**src/rtl/snake_pkg.sv**
```systemverilog
// Shared encodings and defaults for the snake game controller.
// Holds state/direction enums, period defaults and the reversal helper.
package snake_pkg;

  typedef enum logic [1:0] {
    ST_IDLE = 2'b00,
    ST_PLAY = 2'b01,
    ST_WAIT = 2'b10,
    ST_OVER = 2'b11
  } state_e;

  typedef enum logic [1:0] {
    DIR_UP    = 2'b00,
    DIR_DOWN  = 2'b01,
    DIR_LEFT  = 2'b10,
    DIR_RIGHT = 2'b11
  } dir_e;

  localparam int INIT_PERIOD_DEF = 8;
  localparam int MIN_PERIOD_DEF  = 2;

  // up<->down and left<->right differ only in bit 0
  function automatic dir_e dir_opposite(dir_e d);
    return dir_e'({d[1], ~d[0]});
  endfunction

endpackage

```
**src/rtl/btn_sync_edge.sv**
```systemverilog
// Two-flop synchroniser plus rising-edge detector for one raw button.
// Ports: clk, rst (async high), btn_i raw button, rise_o one-cycle edge.
module btn_sync_edge (
  input  logic clk,
  input  logic rst,
  input  logic btn_i,
  output logic rise_o
);

  logic s1_q;
  logic s2_q;
  logic prev_q;

  always_ff @(posedge clk or posedge rst) begin
    if (rst) begin
      s1_q   <= 1'b0;
      s2_q   <= 1'b0;
      prev_q <= 1'b0;
    end else begin
      s1_q   <= btn_i;
      s2_q   <= s1_q;
      prev_q <= s2_q;
    end
  end

  assign rise_o = s2_q & ~prev_q;

endmodule

```
**src/rtl/snake_game_ctrl.sv**
```systemverilog
// Snake game control FSM: button handling, step pacing, score and speed.
// Ports: clk, reset, frame_start, up/down/left/right, move_done, collision,
// food_eaten in; move_tick, dir, grow, clear_req, game_state, score out.
module snake_game_ctrl
  import snake_pkg::*;
#(
  parameter int INIT_PERIOD = INIT_PERIOD_DEF,
  parameter int MIN_PERIOD  = MIN_PERIOD_DEF,
  parameter int SCORE_W     = 8
) (
  input  logic               clk,
  input  logic               reset,
  input  logic               frame_start,
  input  logic               up,
  input  logic               down,
  input  logic               left,
  input  logic               right,
  input  logic               move_done,
  input  logic               collision,
  input  logic               food_eaten,
  output logic               move_tick,
  output logic [1:0]         dir,
  output logic               grow,
  output logic               clear_req,
  output logic [1:0]         game_state,
  output logic [SCORE_W-1:0] score
);

  localparam int PW = $clog2(INIT_PERIOD + 1);

  logic [3:0] raw;
  logic [3:0] rise;
  logic       any_rise;

  assign raw      = {right, left, down, up};
  assign any_rise = |rise;

  for (genvar i = 0; i < 4; i++) begin : g_btn
    btn_sync_edge u_btn (
      .clk    (clk),
      .rst    (reset),
      .btn_i  (raw[i]),
      .rise_o (rise[i])
    );
  end

  state_e             state_q, state_d;
  dir_e               dir_q, dir_d;
  dir_e               pend_q, pend_d;
  logic [SCORE_W-1:0] score_q, score_d;
  logic [PW-1:0]      per_q, per_d;
  logic [PW-1:0]      cnt_q, cnt_d;
  logic               tick_q, tick_d;
  logic               grow_q, grow_d;
  logic               clr_q, clr_d;

  logic [SCORE_W-1:0] score_inc;
  dir_e               ref_dir;
  dir_e               cand;

  always_ff @(posedge clk or posedge reset) begin
    if (reset) begin
      state_q <= ST_IDLE;
      dir_q   <= DIR_RIGHT;
      pend_q  <= DIR_RIGHT;
      score_q <= '0;
      per_q   <= PW'(INIT_PERIOD);
      cnt_q   <= '0;
      tick_q  <= 1'b0;
      grow_q  <= 1'b0;
      clr_q   <= 1'b0;
    end else begin
      state_q <= state_d;
      dir_q   <= dir_d;
      pend_q  <= pend_d;
      score_q <= score_d;
      per_q   <= per_d;
      cnt_q   <= cnt_d;
      tick_q  <= tick_d;
      grow_q  <= grow_d;
      clr_q   <= clr_d;
    end
  end

  always_comb begin
    state_d   = state_q;
    dir_d     = dir_q;
    pend_d    = pend_q;
    score_d   = score_q;
    per_d     = per_q;
    cnt_d     = cnt_q;
    tick_d    = 1'b0;
    grow_d    = 1'b0;
    clr_d     = 1'b0;
    ref_dir   = dir_q;
    cand      = DIR_RIGHT;
    score_inc = (score_q == '1) ? score_q
                                : score_q + SCORE_W'(1);

    unique case (state_q)
      ST_IDLE: begin
        if (any_rise) begin
          clr_d   = 1'b1;
          score_d = '0;
          per_d   = PW'(INIT_PERIOD);
          cnt_d   = '0;
          state_d = ST_PLAY;
        end
      end
      ST_PLAY: begin
        if (frame_start) begin
          if (cnt_q == per_q - PW'(1)) begin
            tick_d  = 1'b1;
            dir_d   = pend_q;
            cnt_d   = '0;
            state_d = ST_WAIT;
          end else begin
            cnt_d = cnt_q + PW'(1);
          end
        end
      end
      ST_WAIT: begin
        cnt_d = '0;
        if (move_done) begin
          state_d = collision ? ST_OVER : ST_PLAY;
          if (!collision && food_eaten) begin
            grow_d  = 1'b1;
            score_d = score_inc;
            // speed up every fourth food, floored
            if (score_inc[1:0] == 2'b00 &&
                score_inc != '0 &&
                per_q > PW'(MIN_PERIOD))
              per_d = per_q - PW'(1);
          end
        end
      end
      ST_OVER: begin
        if (any_rise) state_d = ST_IDLE;
      end
      default: state_d = ST_IDLE;
    endcase

    // a press coinciding with a commit is judged
    // against the direction being committed
    if (tick_d) ref_dir = pend_q;

    priority case (1'b1)
      rise[0]: cand = DIR_UP;
      rise[1]: cand = DIR_DOWN;
      rise[2]: cand = DIR_LEFT;
      default: cand = DIR_RIGHT;
    endcase

    if (any_rise && state_q != ST_OVER &&
        cand != dir_opposite(ref_dir))
      pend_d = cand;
  end

  assign move_tick  = tick_q;
  assign dir        = dir_q;
  assign grow       = grow_q;
  assign clear_req  = clr_q;
  assign game_state = state_q;
  assign score      = score_q;

endmodule

```
**config.mk**
```make
export PLATFORM = ihp-sg13g2
export DESIGN_NAME = snake_game_ctrl
export DESIGN_NICKNAME = d
export VERILOG_FILES = /design/src/rtl/snake_pkg.sv /design/src/rtl/btn_sync_edge.sv /design/src/rtl/snake_game_ctrl.sv
export SDC_FILE = /design/constraint.sdc
export NUM_CORES = 1
export LEC_CHECK = 0
export BUFFER_PORTS_ARGS = -buffer_cell sg13g2_buf_2
export CAP_MARGIN = 5
export CELL_PAD_IN_SITES_DETAIL_PLACEMENT = 1
export CELL_PAD_IN_SITES_GLOBAL_PLACEMENT = 1
export CORE_ASPECT_RATIO = 1.4
export CORE_MARGIN = 30
export CORE_UTILIZATION = 50
export CTS_BUF_LIST = sg13g2_buf_2 sg13g2_buf_4 sg13g2_buf_8
export CTS_CLUSTER_DIAMETER = 40
export DETAILED_ROUTE_END_ITERATION = 16
export PLACE_DENSITY = 0.93
export SLEW_MARGIN = 10
export SYNTH_ARGS = -nofsm -noshare
export SYNTH_HDL_FRONTEND = slang
export SYNTH_SLANG_ARGS = --single-unit
```
**constraint.sdc**
```tcl
create_clock -name clk -period 3.6 [get_ports clk]
set_input_delay 0.72 -clock clk [delete_from_list [all_inputs] [get_ports clk]]
set_output_delay 0.72 -clock clk [all_outputs]
set_load 0.005 [all_outputs]
```
==> impl_summary.txt, run 1 <==
----------------------------------------------------
[Placement]
  Detailed-placement wirelength estimate ... 4828 um
  Area after detailed placement ... 3466 sq um
  Weighted congestion at the end of routability-driven global placement ... 0.5011
  Port Buffers ... 24

[Drt]
  Remaining DRCs ... 0
  Vias per inst ... 6.285
  Via total after detailed routing ... 1433
  Post-detailed-route count of antenna-violating nets ... 0
  Amount of wire on Metal3 after detailed routing ... 2312 um
  Total length of routed wires ... 6410 um
  Wire length on Metal4 ... 165 um
  Topmost layer with routed signal wires ... Metal4
  Number of violations reported at the end of detailed-routing iteration 0 ... 121
  Count of TritonRoute iterations in the first routing pass ... 4
  Detailed-routing wirelength on Metal2 ... 3932 um
  Per-cell routed wire length ... 28.11 um

[Logic synthesis]
  Library cell with the largest summed area after synthesis ... sg13g2_dfrbpq_1
  Xor and xnor area share after synthesis ... 0.01351
  Basic-gate share of the synthesized area counting and, or, nand and nor cells ... 0.2286
  Post-synthesis register bit count ... 37
  Post-Syn Area ... 3222 sq um
  Compound-cell area share of the yosys netlist ... 0.1306
  Sequential element share of the synthesized area ... 0.5625
  Post-synthesis mux area share ... 0.01802
  Cell types with the highest counts after synthesis ... sg13g2_dfrbpq_1, sg13g2_inv_1, sg13g2_o21ai_1, sg13g2_a21oi_1
  Largest family of logic cells by synthesized area ... simple AND/OR/NAND/NOR gates
  Count of unique library cells instantiated by Yosys ... 31
  Mean post-synth cell area ... 17.32 sq um
  Leading register cell type out of synthesis ... sg13g2_dfrbpq_1
  Number of warning messages in the yosys log ... 1
  Most common cell in the synthesized netlist ... sg13g2_dfrbpq_1
  Synth area leaders ... sg13g2_dfrbpq_1, sg13g2_o21ai_1, sg13g2_a21oi_1, sg13g2_inv_1, sg13g2_nor2b_1
  Area fraction of the dominant cell type after synthesis ... 0.5625
  Synthesized instance count ... 186
  Total nets after synthesis ... 196

[Pwr]
  Fraction of power consumed by sequential logic ... 0.649
  Power per standard cell area ... 271.0 nW/um^2
  Leakage power of the design ... 163.9 nW
  Proportion of power drawn by combinational gates ... 0.159
  Net Sw Frac ... 0.2139
  Switching power ... 0.2094 mW
  Power Internal ... 0.7693 mW
  Clock network fraction of design power ... 0.192
  Peak supply drop ... 2.245 mV

[Worst setup path]
  Data required time of the critical path ... 3.70 ns
  Worst-path fanout max ... 4
  Endpoint kind of the worst setup timing path ... flip-flop
  Arrival @ worst endpoint ... 1.89 ns
  CP startpoint kind ... input port
  Start-to-end type of the worst setup path ... in2reg

[Floorplanning]
  Full die area ... 19810 sq um
  Core Box Area ... 6350 sq um
  Number of placed I/O pins ... 25
  Die Span Y ... 155.0 um
  Standard-cell rows ... 25
  Tap Cells ... 0
  Die width ... 127.9 um
  Initial core utilization ... 0.5074

[Global route]
  Global-route wire length before repair ... 10090 um
  Global routing usage summed across all routing layers ... 0.04632
  Overflow left after global routing ... 0
  Largest net degree at the start of global routing ... 9
  Antenna violations before repair ... 0
  Number of global-route vias before repair ... 1524

[Clock tree]
  Post-CTS setup buffer count ... 0
  Largest buffer count on any clock path ... 2
  Root buffer cell ... sg13g2_buf_4
  Number of sinks driven by the clock tree ... 37
  Post-cts resize count ... 0
  Clock insertion delay at the later pin of the skew report ... 0.22 ns
  TritonCTS Buffers ... 9
  Clock-pin slew on the worst setup and hold paths ... 0.04 ns
  Level count of the clock H-tree ... 3
  Clock tree from TritonCTS ... built
  Number of buffers inserted by hold repair at cts ... 0

[Timing]
  Count of endpoints failing setup in the final report ... 0
  Pins over their fanout limit ... 0
  Normalized max-slew margin ... 0.8270
  Hold Vio Cnt, Final ... 0
  Clock tree skew after final layout ... 0.003729 ns
  RSZ-0062 raised after global routing ... false
  Transition time of the tightest slew-check pin ... 0.4338 ns
  Count of pins over their slew limit ... 0
  Achievable clock frequency ... 559.4 MHz
  Final critical-path share of the clock period ... 0.4966
  Clock period minus final worst setup slack ... 1.788 ns
  Setup_tns ... 0 ns

[Finish]
  ANT cells ... 0
  Area delta synth->final ... 12.11%
  Area of the multi-input gates ... 1259 sq um
  Final core occ ... 0.5689
  Count of fill cells added during filler insertion ... 431
  Total Nets Final ... 237
  Post-route standard cell area excluding fillers ... 3612 sq um
  Area of all sequential standard cells ... 1813 sq um
  Share of layout cells above drive strength 1 ... 0.1711

[Run status]
  Status ... completed

[Hold path]
  Path category of the worst min-delay check ... reg2reg

[Run]
  Total of max-cap violations ... 0

----------------------------------------------------
-- path summary, 6_finish.rpt --
| check | startpoint | to | slack (ns) | cells past startpoint |
|---|---|---|---|---|
| worst max-delay path | frame_start | pend_q[1]$_DFFE_PP1P_ | 1.81 | 8 |
| worst min-delay path | g_btn[1].u_btn.s1_q$_DFF_PP0_ | g_btn[1].u_btn.s2_q$_DFF_PP0_ | 0.20 | 0 |
| worst max register to register | per_q[1]$_DFFE_PP0P_ | pend_q[1]$_DFFE_PP1P_ | 1.93 | 7 |
| worst min register to register | g_btn[1].u_btn.s1_q$_DFF_PP0_ | g_btn[1].u_btn.s2_q$_DFF_PP0_ | 0.20 | 0 |
| max in group asynchronous | reset | cnt_q[1]$_DFFE_PP0P_ | 2.11 | 5 |
| min in group asynchronous | reset | g_btn[1].u_btn.s2_q$_DFF_PP0_ | 0.77 | 2 |
-- placed cells by master, fill, tap and decap left out, drive strengths merged, types with 2 or more instances in the layout --
master | synthesis | layout
a21o | 7 | 7
nand4 | 5 | 5
a21oi | 13 | 13
and4 | 4 | 4
inv | 20 | 23
buf | 3 | 42
nand2b | 10 | 10
o21ai | 16 | 16
nand2 | 11 | 11
nand3b | 3 | 3
a22oi | 5 | 5
nor2 | 11 | 11
nand3 | 5 | 5
dfrbpq | 37 | 37
nor2b | 11 | 11
xnor2 | 2 | 2
nor4 | 3 | 3
mux2 | 3 | 3
nor3 | 6 | 6
and2 | 2 | 2
or2 | 4 | 4
-- worst max-delay path, stage by stage --
cell and delay (ns):
sg13g2_buf_2 0.05, sg13g2_inv_1 0.04, sg13g2_nor2_1 0.11, sg13g2_nand3b_1 0.22, sg13g2_o21ai_1 0.31, sg13g2_nand2_1 0.17, sg13g2_a22oi_1 0.10, sg13g2_and4_1 0.17
-- sequential cells by signal (all words and copies together), names as in the netlist --
signal / count
grow: 1
per_q: 4
clear_req: 1
dir: 2
game_state: 2
pend_q: 2
g_btn.u_btn.s1_q: 4
score: 8
cnt_q: 4
move_tick: 1
g_btn.u_btn.s2_q: 4
g_btn.u_btn.prev_q: 4
-- per-layer routing --
| layer | vias up | GRT usage |
|---|---|---|
| Metal3 | 22 | 0.06101 |
| Metal2 | 655 | 0.1313 |
| Metal5 | - | 0 |
| Metal1 | 756 | - |
| Metal4 | 0 | 0.0006982 |
-- logic make-up after synthesis --
family | Yosys count
buf+inv | 23
xor+xnor | 3
mux | 3
simple gates | 78
flops | 37
compound gates | 42
-- stage by stage --
step | worst slack, ns | hold WS (ns) | power (mW) | std cells
2_1_floorplan | 1.837 | 0.1836 | 0.7523 | 186
6_report | 1.812 | 0.1974 | 0.9788 | 228
3_5_place_dp | 1.660 | 0.1880 | 0.7955 | 216
5_1_grt | 1.758 | 0.2030 | 1.019 | 228
4_1_cts | 1.865 | 0.1995 | 0.9879 | 228
3_3_place_gp | 1.713 | 0.1843 | 0.7874 | 216
-- final cells by class --
cell class | instances | area share
Sequential cell | 37 | 0.5018
Multi-Input combinational cell | 126 | 0.3486
Timing Repair Buffer | 33 | 0.07835
Clock buffer | 9 | 0.03616
Inverter | 20 | 0.03064
Clock inverter | 3 | 0.004520
-- power by group through the flow --
stage | sequential [mW] | clock, mW | combinational (mW)
3_3_place_gp | 0.641 | 0 | 0.147
6_report | 0.635 | 0.188 | 0.156
2_1_floorplan | 0.632 | 0 | 0.120
5_1_grt | 0.639 | 0.207 | 0.174
3_5_place_dp | 0.642 | 0 | 0.153
4_1_cts | 0.636 | 0.195 | 0.157
Note: power is estimated with default switching activity, not from simulation.
==> inputs of run 2 (changes only) <==
--- a/config.mk
+++ b/config.mk
@@ -5,17 +5,18 @@
 export SDC_FILE = /design/constraint.sdc
 export NUM_CORES = 1
 export LEC_CHECK = 0
+export ABC_AREA = 1
 export BUFFER_PORTS_ARGS = -buffer_cell sg13g2_buf_2
 export CAP_MARGIN = 5
 export CELL_PAD_IN_SITES_DETAIL_PLACEMENT = 1
 export CELL_PAD_IN_SITES_GLOBAL_PLACEMENT = 1
 export CORE_ASPECT_RATIO = 1.4
 export CORE_MARGIN = 30
-export CORE_UTILIZATION = 50
+export CORE_UTILIZATION = 47
 export CTS_BUF_LIST = sg13g2_buf_2 sg13g2_buf_4 sg13g2_buf_8
 export CTS_CLUSTER_DIAMETER = 40
 export DETAILED_ROUTE_END_ITERATION = 16
-export PLACE_DENSITY = 0.93
+export PLACE_DENSITY = 0.89
 export SLEW_MARGIN = 10
 export SYNTH_ARGS = -nofsm -noshare
 export SYNTH_HDL_FRONTEND = slang
==> constraint.sdc (replaced) <==
create_clock -name clk -period 1.65 [get_ports clk]
set_input_delay 0.33 -clock clk [delete_from_list [all_inputs] [get_ports clk]]
set_output_delay 0.33 -clock clk [all_outputs]
set_load 0.005 [all_outputs]
==> run 2 against run 1 <==
Compared with the run above: sequential power grew 140%; sequential share of layout area shrank 0.15 points; critical path depth grew 4; utilization shrank 1.8 points; synthesized cell count grew 4.8%; critical path type is now reg2reg; largest power group unchanged; highest routed layer unchanged.
==> impl_summary.txt, run 2 <==
----------------------------------------------------
[Run status]
  Status ... completed

[Finish]
  ANT cells ... 0 (unchanged)
  Most common library cell in the layout ignoring fill and taps ... sg13g2_dfrbpq_1
  Number of flip-flops in the largest register ... 8 (unchanged)
  Total Nets Final ... 244 (+3.0%)
  Leading cell types in the layout, fill and taps excluded ... sg13g2_dfrbpq_1, sg13g2_inv_1, sg13g2_buf_2
  Area delta synth->final ... 11.75%
  Count of fill cells added during filler insertion ... 461 (+7.0%)
  Share of layout cells above drive strength 1 ... 0.3106 (+0.1396)
  Post-route standard cell area excluding fillers ... 3623 sq um (+0.30%)

[Logic synthesis]
  Library cell with the largest summed area after synthesis ... sg13g2_dfrbpq_1
  Synthesized instance count ... 195 (+4.8%)
  Synth area leaders ... sg13g2_dfrbpq_1, sg13g2_nand2_2, sg13g2_o21ai_1, sg13g2_inv_1, sg13g2_nand2_1
  Count of unique library cells instantiated by Yosys ... 25 (-19%)
  Post-synthesis register bit count ... 37 (unchanged)
  Leading register cell type out of synthesis ... sg13g2_dfrbpq_1
  Mean post-synth cell area ... 16.63 sq um (-4.0%)
  Cell types with the highest counts after synthesis ... sg13g2_dfrbpq_1, sg13g2_inv_1, sg13g2_nand2_2, sg13g2_o21ai_1, sg13g2_nand2_1
  Area fraction of the dominant cell type after synthesis ... 0.5591 (-0.003482)
  Most common cell in the synthesized netlist ... sg13g2_dfrbpq_1
  Number of warning messages in the yosys log ... 1 (unchanged)
  Total nets after synthesis ... 205 (+4.6%)
  Sequential element share of the synthesized area ... 0.5591 (-0.003482)
  Post-Syn Area ... 3242 sq um (+0.62%)

[Worst setup path]
  Endpoint kind of the worst setup timing path ... flip-flop
  Arrival @ worst endpoint ... 1.55 ns (-0.34 ns)
  CP startpoint kind ... flip-flop
  Data required time of the critical path ... 1.75 ns (-1.95 ns)
  Worst-path fanout max ... 8 (+4)
  Start-to-end type of the worst setup path ... reg2reg

[Placement]
  Area after detailed placement ... 3476 sq um (+0.31%)
  Port Buffers ... 24 (unchanged)
  Weighted congestion at the end of routability-driven global placement ... 0.5080 (+1.4%)
  Pre-CTS WS ... 0.2691 ns (-1.391 ns)
  Detailed-placement wirelength estimate ... 5054 um (+4.7%)

[Drt]
  Wire length on Metal4 ... 29 um (-82%)
  Via total after detailed routing ... 1419 (-0.98%)
  Post-detailed-route count of antenna-violating nets ... 0 (unchanged)
  Detailed-routing wirelength on Metal2 ... 3924 um (-0.20%)
  Vias per inst ... 6.038 (-3.9%)
  Amount of wire on Metal3 after detailed routing ... 2257 um (-2.4%)
  Count of TritonRoute iterations in the first routing pass ... 4 (unchanged)
  Topmost layer with routed signal wires ... Metal4
  Total length of routed wires ... 6212 um (-3.1%)
  Number of violations reported at the end of detailed-routing iteration 0 ... 63 (-48%)
  Remaining DRCs ... 0 (unchanged)
  Per-cell routed wire length ... 26.43 um (-6.0%)

[Pwr]
  Peak supply drop ... 2.713 mV (+21%)
  Power per standard cell area ... 710.3 nW/um^2 (+160%)
  Clock network fraction of design power ... 0.158 (-0.034)
  Fraction of power consumed by sequential logic ... 0.601 (-0.048)
  Net Sw Frac ... 0.2764 (+0.06255)
  Proportion of power drawn by combinational gates ... 0.241 (+0.082)
  Power Internal ... 1.862 mW (+140%)
  Sum of internal, switching and leakage power ... 2.574 mW (+160%)
  Switching power ... 0.7115 mW (+240%)
  Leakage power of the design ... 176.6 nW (+7.7%)

[Floorplanning]
  Number of placed I/O pins ... 25 (unchanged)
  Die Span Y ... 158.3 um (+2.1%)
  Die width ... 130.2 um (+1.8%)
  Standard-cell rows ... 25 (unchanged)
  Initial core utilization ... 0.4930 (-0.01446)
  Core Box Area ... 6577 sq um (+3.6%)
  Tap Cells ... 0 (unchanged)
  Full die area ... 20610 sq um (+4.0%)

[Clock tree]
  Clock-pin slew on the worst setup and hold paths ... 0.04 ns (about the same)
  Number of sinks driven by the clock tree ... 37 (unchanged)
  Level count of the clock H-tree ... 3 (unchanged)
  Number of buffers inserted by hold repair at cts ... 0 (unchanged)
  Largest buffer count on any clock path ... 2 (unchanged)
  Post-cts resize count ... 0 (unchanged)
  Post-CTS setup buffer count ... 0 (unchanged)
  TritonCTS Buffers ... 9 (unchanged)
  Clock insertion delay at the later pin of the skew report ... 0.23 ns (about the same)
  Clock tree from TritonCTS ... built
  Root buffer cell ... sg13g2_buf_4

[Global route]
  Global-route wire length before repair ... 9561 um (-5.3%)
  Number of global-route vias before repair ... 1406 (-7.7%)
  Antenna violations before repair ... 0 (unchanged)
  Largest net degree at the start of global routing ... 9 (unchanged)
  Overflow left after global routing ... 0 (unchanged)
  Global routing usage summed across all routing layers ... 0.04289 (-0.003433)

[Timing]
  Worst Hold Margin ... 0.1916 ns (-0.005753 ns)
  Transition time of the tightest slew-check pin ... 0.3003 ns (-0.1335 ns)
  RSZ-0062 raised after global routing ... false
  Count of pins over their slew limit ... 0 (unchanged)
  Hold Vio Cnt, Final ... 0 (unchanged)
  Clock tree skew after final layout ... 0.005619 ns (+0.001891 ns)
  Pins over their fanout limit ... 0 (unchanged)
  Count of endpoints failing setup in the final report ... 0 (unchanged)
  Normalized max-slew margin ... 0.8802 (+0.05325)
  Achievable clock frequency ... 691.4 MHz
  Clock period minus final worst setup slack ... 1.446 ns
  Setup_tns ... 0 ns (unchanged)
  Setup slack after layout ... 0.2036 ns (-1.609 ns)
  Final critical-path share of the clock period ... 0.8766

[Run]
  Total of max-cap violations ... 0 (unchanged)

[Hold path]
  Path category of the worst min-delay check ... in2reg

----------------------------------------------------
==> run 2: changes by cell type after synthesis, moves of 7 or more <==
cell	delta
sg13g2_nand2_2	+23
sg13g2_nand2b_1	-7
sg13g2_nand2_1	+7
sg13g2_nor2b_1	-10
sg13g2_nand3_1	+8
sg13g2_inv_1	+8
==> run 2: cells by family after synthesis <==
logic type / after synthesis / synth area share
simple gates: 82 / 0.2401
buf+inv: 34 / 0.06771
compound gates: 36 / 0.1063
xor+xnor: 6 / 0.02686
flops: 37 / 0.5591
==> run 2: worst max-delay path: stages, from the launching register on <==
cell and delay (ns):
sg13g2_dfrbpq_1 0.31, sg13g2_inv_2 0.08, sg13g2_nor2_2 0.09, sg13g2_inv_1 0.07, sg13g2_nor2b_1 0.12, sg13g2_nand3_1 0.21, sg13g2_nand2_2 0.08, sg13g2_nand3_1 0.10
sg13g2_nand2_2 0.06, sg13g2_nand2_2 0.07, sg13g2_nand2_2 0.04, sg13g2_nand2_1 0.05, sg13g2_nand2_1 0.04
==> run 2: area by class of cell <==
type	count	area, sq um	share of cell area
flip-flops and latches	37	1813	0.5003
clock buffers	9	130.6	0.03605
repair buffers	30	266.7	0.07361
clock inverters	3	16.33	0.004507
inverters	32	186.9	0.05158
multi-input cells	124	1210	0.3340
==> run 2: stage by stage <==
step | cells | util
floorplan | 195 | -
global placement | 223 | 0.5286
detailed placement | 223 | 0.5286
CTS | 235 | 0.5509
global route | 235 | 0.5509
finish | 235 | 0.5509
==> run 2: final timing paths <==
check                      cells after the start                          start  slack [ns]                       endpoint
setup / recovery                              12      game_state[0]$_DFFE_PP0P_        0.20          pend_q[0]$_DFFE_PP1P_
hold / removal                                 1                          right        0.19  g_btn[3].u_btn.s1_q$_DFF_PP0_
setup reg to reg                              12      game_state[0]$_DFFE_PP0P_        0.20          pend_q[0]$_DFFE_PP1P_
hold reg to reg                                0  g_btn[1].u_btn.s1_q$_DFF_PP0_        0.19  g_btn[1].u_btn.s2_q$_DFF_PP0_
max in group asynchronous                      4                          reset        0.76             dir[1]$_DFFE_PP1P_
min in group asynchronous                      2                          reset        0.45  g_btn[0].u_btn.s1_q$_DFF_PP0_
==> run 2: routing by layer <==
metal | GRT usage | vias to the layer above
Metal5 | 0 | -
Metal4 | 0 | 0
Metal3 | 0.05505 | 14
Metal2 | 0.1267 | 668
Metal1 | - | 737
==> run 2: power groups by stage <==
stage / clock (mW) / combinational, mW / sequential (mW)
global placement: 0 / 0.593 / 1.55
floorplan: 0 / 0.481 / 1.51
CTS: 0.416 / 0.626 / 1.55
detailed placement: 0 / 0.622 / 1.56
finish: 0.406 / 0.620 / 1.55
global route: 0.453 / 0.698 / 1.56
